==> config.mk <==
export PLATFORM = ihp-sg13g2
export DESIGN_NAME = alu_8bit
export DESIGN_NICKNAME = d
export VERILOG_FILES = /design/src/rtl/alu_8bit.sv
export SDC_FILE = /design/constraint.sdc
export NUM_CORES = 1
export LEC_CHECK = 0
export BUFFER_PORTS_ARGS = -buffer_cell sg13g2_buf_2
export CAP_MARGIN = 10
export CELL_PAD_IN_SITES_DETAIL_PLACEMENT = 0
export CELL_PAD_IN_SITES_GLOBAL_PLACEMENT = 1
export CORE_MARGIN = 17
export CORE_UTILIZATION = 47
export DETAILED_ROUTE_END_ITERATION = 6
export GPL_ROUTABILITY_DRIVEN = 0
export PLACE_DENSITY = 0.86
export SLEW_MARGIN = 15
export SYNTH_ARGS = -nofsm -noshare
export SYNTH_HDL_FRONTEND = slang
export SYNTH_SLANG_ARGS = --single-unit
==> constraint.sdc <==
create_clock -name clk -period 2.5 [get_ports clk]
set_input_delay 0.125 -clock clk [delete_from_list [all_inputs] [get_ports clk]]
set_output_delay 0.125 -clock clk [all_outputs]
set_load 0.02 [all_outputs]
==> src/rtl/alu_8bit.sv <==
// Registered 8-bit ALU: ADD/SUB/AND/OR/XOR/NOT/INC/SHR with carry, zero and overflow flags.
// Operands are captured on a rising edge with in_valid; results and flags appear one cycle later.
module alu_8bit #(
  parameter int WIDTH = 8
) (
  input  logic             clk,
  input  logic             rst_n,
  input  logic             in_valid,
  input  logic [WIDTH-1:0] A,
  input  logic [WIDTH-1:0] B,
  input  logic [2:0]       opcode,
  output logic             out_valid,
  output logic [WIDTH-1:0] result,
  output logic             carry,
  output logic             zero,
  output logic             overflow
);

  typedef enum logic [2:0] {
    OP_ADD = 3'b000,
    OP_SUB = 3'b001,
    OP_AND = 3'b010,
    OP_OR  = 3'b011,
    OP_XOR = 3'b100,
    OP_NOT = 3'b101,
    OP_INC = 3'b110,
    OP_SHR = 3'b111
  } op_e;

  logic [WIDTH-1:0] result_next;
  logic             carry_next;
  logic             overflow_next;
  op_e              op;

  assign op = op_e'(opcode);

  // NOTE: every signal written here gets a default first, so no path leaves it unassigned and no latch is inferred.
  always_comb begin
    result_next   = '0;
    carry_next    = 1'b0;
    overflow_next = 1'b0;
    unique case (op)
      OP_ADD: begin
        {carry_next, result_next} = {1'b0, A} + {1'b0, B};
        overflow_next = (A[WIDTH-1] == B[WIDTH-1]) && (result_next[WIDTH-1] != A[WIDTH-1]);
      end
      OP_SUB: begin
        // The 9-bit difference wraps into its top bit exactly when A < B unsigned.
        {carry_next, result_next} = {1'b0, A} - {1'b0, B};
        overflow_next = (A[WIDTH-1] != B[WIDTH-1]) && (result_next[WIDTH-1] != A[WIDTH-1]);
      end
      OP_AND: result_next = A & B;
      OP_OR:  result_next = A | B;
      OP_XOR: result_next = A ^ B;
      OP_NOT: result_next = ~A;
      OP_INC: begin
        {carry_next, result_next} = {1'b0, A} + (WIDTH + 1)'(1);
        overflow_next = !A[WIDTH-1] && result_next[WIDTH-1];
      end
      OP_SHR: begin
        result_next = {1'b0, A[WIDTH-1:1]};
        carry_next  = A[0];
      end
      default: ;
    endcase
  end

  // NOTE: sequential state uses non-blocking assignments so all registers update together from pre-edge values.
  always_ff @(posedge clk or negedge rst_n) begin
    if (!rst_n) begin
      out_valid <= 1'b0;
      result    <= '0;
      carry     <= 1'b0;
      zero      <= 1'b0;
      overflow  <= 1'b0;
    end else begin
      out_valid <= in_valid;
      if (in_valid) begin
        result   <= result_next;
        carry    <= carry_next;
        zero     <= (result_next == '0);
        overflow <= overflow_next;
      end
    end
  end

endmodule

==> results.md, run 1 <==
- Status: complete, no violations
- Worst path buffer plus inverter count: 2
- Unrepaired setup endpoints after global routing: no
- R2r setup slk: 2.02 ns
- Total GRT Usage: 7.00%
- R2R depth: 2
- Number of max-cap violations: 0
- Die Ht: ~120 um
- Syn nets: roughly 300
- Clk root buf: buf_4
- HP Start: in_valid
- Worst Hold Class: input pin to flip-flop
- Setup_tns: 0 ns
- Remaining DRCs: 0
- Clock buffer depth: 2
- Postcts setup bufs: 0
- Layout Nets: about 340
- Worst Path Arrival: about 1.7 ns
- Layout area overhead: 10.9%
- First-pass GRT wire length: around 11000 um
- Reg2reg start: zero
- Vias in the first global route: about 2000
- Core area: roughly 6400 sq um
- DRT iter0 DRCs: 120
- Final hold vios: 0
- Largest net degree at the start of global routing: 9
- Crit. End Element: flip-flop
- Worst vdd ir: 915 uV
- Routed vias: between 1500 and 2000
- Overflow after GRT: 0
- Htree depth: 1
- Site Rows: 21
- CP required: around 2.6 ns
- DRT Pass-1 Iters: 4
- Slowest stage delay, CP: 0.21 ns
- Clk sinks: 12
- #FFs+latches synth: 12
- Final setup violation count: 0
- Routed Antenna Nets: 0
- Delay-heaviest family, CP: compound AO/OA/AOI/OAI gates
- RR Endpoint: zero
- Period utilization: 66.0%
- Post-synthesis sequential area ratio: between 10% and 20%
- HPWL after detailed placement: 5680 um
- Worst skew pair latency: 0.17 ns
- Cts hold-fix bufs: 0
- Worst-Margin Slew: ~0.47 ns
- PD cells: 172 nW/um^2
- FMAX: between 600 and 700 MHz
- CTS clk-pin slew, worst paths: approximately 0.04 ns
- Critical path, cell by cell: buf_2 > buf_1 > a21oi_2 > o21ai_1 > a221oi_1 > a221oi_1 > o21ai_1 > a21oi_2 > xnor2_1 > a221oi_1 > a21o_1
- Max-slew headroom: about 81%
- Cells after synthesis: 272
- Via density: approximately 6.3
- Hold Path End: out_valid
- Layout Cells excl Fill: roughly 310
- Final min period: around 1.6 ns
- Crit path launch type: input pin
- Max Clock Skew: 0 ns
- Initial Utilization: 48.8%
- Max-fanout violation count: 0
- Static Leak: 0.193 uW
- Slowest CP cell: a221oi_1
- Average cell area after synthesis: approximately 12 sq um
- Mapped Area: between 3000 and 4000 sq um
- Number of instances in the placed design: 311
- Initial antenna violation count: 0
- Well Taps: 0
- Cts bufs inserted: 3
- Layout cell share with drive strength beyond 1: 14.6%
- Number of instances on the worst hold path: 1
- Post_cts resized: 0
- Drt wl/cell: ~22 um
- CP max FO: 8
- WL final: slightly below 7000 um
- Synthesis Warnings: 1
- Netlist cell types: 32
- CTS tree: done
- # fillers: ~420
- Worst hold slack: about 0.089 ns
- CP most frequent cell: a221oi_1
- I/O Pins: 34
- Critical path class: input pin to flip-flop
- DIE AREA: between 10000 and 15000 sq um
- Input/output buffers: 33
- Final Max Slew Viols: 0
- Die X: roughly 120 um
- Ant. Diodes: 0
layout make-up:
cell class	instances	area (sq um)	share of cell area (%)
clock buffers	3	43.5	1.25
inverters	19	112	3.23
multi-input cells	225	2280	65.5
flip-flops and latches	12	588	16.9
repair buffers	55	459	13.2
worst reg2reg max path, stage by stage, from the launching register on:
cell	delay (ns)
dfrbpq_1	0.19
nor2b_1	0.10
a21o_1	0.08
cells in the final DEF, fill, tap and decap left out, types with 3 or more instances in the layout:
master    Yosys  final
a221oi_1     14     14
inv_1        16     16
nand4_1       3      3
dfrbpq_1     12     12
a21o_1        8      8
a21oi_1      26     26
nand2b_1      5      5
a22oi_1       4      4
xor2_1        5      5
o21ai_1      32     32
a21oi_2       3      3
or2_1         3      3
mux2_1        7      7
buf_2         7     33
xnor2_1      15     15
nor2_1       28     28
nand3_1      15     15
nor2b_1      11     11
nand2_1      31     31
buf_1         7     22
nor3_1        5      5
buf_4         0      3
registers in the layout, summed over array words and instances (netlist names):
name	flops
result	8
carry	1
out_valid	1
overflow	1
zero	1
kinds of logic after synthesis:
group | Yosys count | synth area share [%]
buf+inv | 35 | 8.72
simple gates | 111 | 30.0
compound gates | 87 | 29.2
flops | 12 | 18.7
xor+xnor | 20 | 9.24
mux | 7 | 4.04
Yosys cell counts:
library cell / instances / area share (%)
mux2_1: 7 / 4.0
nor3_2: 1 / 0.52
dfrbpq_1: 12 / 19
nor3_1: 5 / 1.4
nand2_1: 31 / 7.2
buf_8: 2 / 1.5
a21oi_1: 26 / 7.5
buf_1: 7 / 1.6
nand3_1: 15 / 4.3
inv_2: 2 / 0.46
and3_2: 1 / 0.40
nand2b_2: 1 / 0.46
nor2b_1: 11 / 3.2
and2_1: 1 / 0.29
a21o_1: 8 / 3.2
or2_1: 3 / 0.87
buf_2: 7 / 2.0
xor2_1: 5 / 2.3
and4_1: 2 / 0.92
inv_1: 16 / 2.8
a22oi_1: 4 / 1.4
nand2b_1: 5 / 1.4
nor2_1: 28 / 6.5
nand4_1: 3 / 1.0
a21oi_2: 3 / 1.4
o21ai_1: 32 / 9.2
and3_1: 2 / 0.81
a221oi_1: 14 / 6.5
nand2_2: 1 / 0.35
nor4_1: 1 / 0.35
xnor2_1: 15 / 6.9
inv_4: 1 / 0.35
layer usage:
layer / part of all wire (%) / track usage (%) / wire length, um
Metal2: 54 / 17.7 / 3660
Metal3: 43 / 11.0 / 2960
Metal4: 2.6 / 0.106 / 175
Metal5: 0.073 / 0 / 5
per-stage QoR:
step	instance area (sq um)	util, %	total power [uW]	worst slack, ns
2_1_floorplan	3140	-	450	1.14
3_5_place_dp	3440	53.4	521	0.712
4_1_cts	3480	54.1	602	0.879
6_report	3480	54.1	600	0.851
5_1_grt	3480	54.1	635	0.689
3_3_place_gp	3440	53.4	520	0.733
worst max path at each step:
stage	startpoint	to	cells after the start
2_1_floorplan	A[3]	zero	10
3_3_place_gp	A[1]	zero	11
3_5_place_dp	A[1]	zero	11
4_1_cts	A[1]	zero	11
5_1_grt	A[1]	zero	11
6_report	A[1]	zero	11
power by group:
group | internal (uW) | switching (uW)
Combinational | 92.0 | 132
Clock | 44.1 | 37.3
Sequential | 286 | 7.44
Total | 422 | 177
Note: power is estimated with default switching activity, not from simulation.
==> run 2: changes to the inputs <==
Settings changed: ABC_AREA set to 1, CORE_UTILIZATION 47 to 37, PLACE_DENSITY 0.86 to 0.75.
Clock period 2.5 ns to 1.4 ns, I/O delays scaled along.
==> results.md, run 2 <==
- Total GRT Usage: 6.09%
- Largest Register: result
- Overflow after GRT: 0
- Remaining DRCs: 0
- Netlist cell types: 27
- Die X: ~120 um
- Synthesis Warnings: 1
- # fillers: around 500
- Mapped Area: 2780 sq um
- Ant. Diodes: 0
- DRT iter0 DRCs: between 70 and 80
- #FFs+latches synth: 12
- First-pass GRT wire length: roughly 11000 um
- Via density: ~5.3
- Crit path launch type: input pin
- DIE AREA: 14600 sq um
- Routed vias: 1855
- HPWL after detailed placement: ~5500 um
- Top FF cell, synth: dfrbpq_1
- CP max FO: 6
- Number of instances on the worst hold path: 2
- Layout Nets: between 300 and 400
- Cts hold-fix bufs: 0
- Worst skew pair latency: 0.17 ns
- CTS clk-pin slew, worst paths: 0.04 ns
- Initial Utilization: around two fifths
- Well Taps: 0
- Max FFs per register: 8
- Worst vdd ir: roughly 3700 uV
- Largest cells by area after synthesis: dfrbpq_1 21%, nand2_1 13%, nand3_1 9.8%
- CTS tree: done
- Period utilization: 87.7%
- Drt wl/cell: 18.2 um
- Syn nets: 288
- Final hold vios: 0
- HP Start: in_valid
- WL final: 6370 um
- Layout cell share with drive strength beyond 1: ~19%
- Pre-CTS WS: -0.0461 ns
- Commonest non-fill, non-tap cell in the layout: nand2_1
- Layout area overhead: 24.7%
- Top cell type by total area after synthesis: dfrbpq_1
- Finished Core Util: between 40% and 50%
- Pwr Total: approximately 1000 uW
- Post-synthesis sequential area ratio: 21.1%
- Max-slew headroom: about nine tenths
- Max Clock Skew: 0 ns
- Cells after synthesis: roughly 270
- Number of max-cap violations: 0
- Cts bufs inserted: 3
- RR Endpoint: result[0]
- Most common library cells after synthesis: 48 x nand2_1, 37 x inv_1, 30 x nand3_1
- Final setup violation count: 0
- Synth top area share: about a fifth
- Most frequent cells in the layout: 48 x nand2_1, 47 x buf_1, 37 x inv_1, 34 x buf_2, 30 x nand3_1
- FMAX: 814 MHz
- PD cells: approximately 300 nW/um^2
- Final WS setup: about 0.17 ns
- Htree depth: 1
- R2r setup slk: roughly 1 ns
- CP required: between 1 and 1.5 ns
- Clk sinks: 12
- Site Rows: 22
- Initial antenna violation count: 0
- Worst-Margin Slew: roughly 0.29 ns
- Final Cell Area: 3470 sq um
- Clock buffer depth: 2
- Reg2reg start: result[0]
- Max-fanout violation count: 0
- Hold Path End: result[2]
- Clk root buf: buf_4
- Worst Hold Class: input pin to flip-flop
- Core area: between 7000 and 8000 sq um
- R2R depth: 2
- DP Area: 3400 sq um
- Critical path class: input pin to flip-flop
- Routed Antenna Nets: 0
- Most common cell in the netlist: nand2_1
- Status: complete, no violations
- Average cell area after synthesis: roughly 10 sq um
- Final Max Slew Viols: 0
- DRT Pass-1 Iters: 4
- Static Leak: 0.237 uW
- Crit. End Element: flip-flop
- Input/output buffers: 33
- Vias in the first global route: between 1500 and 2000
- I/O Pins: 34
- Die Ht: about 120 um
- Largest net degree at the start of global routing: 9
- Worst Path Arrival: around 1.3 ns
- Final min period: approximately 1.2 ns
-- run 2: worst max-delay path by stage --
stage	cells after the start	startpoint	endpoint	slack (ns)
global placement	16	opcode[0]	zero	-0.05
CTS	15	A[1]	zero	0.13
global route	14	A[1]	zero	-0.02
detailed placement	15	A[1]	zero	-0.05
finish	15	A[1]	zero	0.17
floorplan	14	opcode[2]	zero	0.22
-- run 2: routing by layer --
metal | track usage (%) | routed length [um] | vias up | share of wire [%]
Metal5 | 0 | 0 | - | 0
Metal4 | 0 | 58 | 0 | 0.91
Metal3 | 10.1 | 3030 | 22 | 48
Metal2 | 14.8 | 3280 | 793 | 51
Metal1 | - | - | 1040 | -
-- run 2: logic make-up after synthesis --
kind of cell	count (synthesis)	synth area share, %
buffers and inverters	40	8.55
and+or+nand+nor	172	54.0
xor gates and xnor gates	3	1.57
DFF	12	21.1
AOI/OAI and AO/OA	36	12.8
muxes	3	1.96
-- run 2: where the power goes --
group	internal [uW]	switching, uW	total, uW
sequential	511	13.1	524
clock	78.6	64.2	143
combinational	157	212	369
-- run 2: timing repair --
action	4_1_cts	5_1_grt
resized for setup	0	2
setup endpoints to repair	0	2
setup buffers	0	2
-- run 2: final cells by class --
type	count	area, sq um	share of cell area [%]
inverter	38	209	6.02
clock buffer	3	43.5	1.26
timing repair buffer	82	664	19.2
sequential	12	588	17.0
multi-input combinational	214	1960	56.6
-- run 2: per-stage QoR --
| stage | hold WS (ns) | std cells | TNS (ns) |
|---|---|---|---|
| final | 0.0788 | 349 | 0 |
| after global routing | 0.0852 | 349 | -0.0196 |
| after detailed placement | 0.256 | 344 | -0.0962 |
| after floorplan | 0.102 | 266 | 0 |
| after global placement | 0.258 | 344 | -0.0755 |
| after CTS | 0.0758 | 347 | 0 |
-- run 2: worst max-delay path, cell delays in order --
cell and delay (ns):
buf_2 0.08, xnor2_1 0.13, nand2_2 0.11, nand3_1 0.08, nand3_1 0.13, nand2_1 0.07
nand2_2 0.07, nand2_2 0.04, nand2_2 0.07, nand2_2 0.05, nand2_2 0.07, nor2b_1 0.11
nor3_2 0.10, nand3_1 0.08, nand2_1 0.04
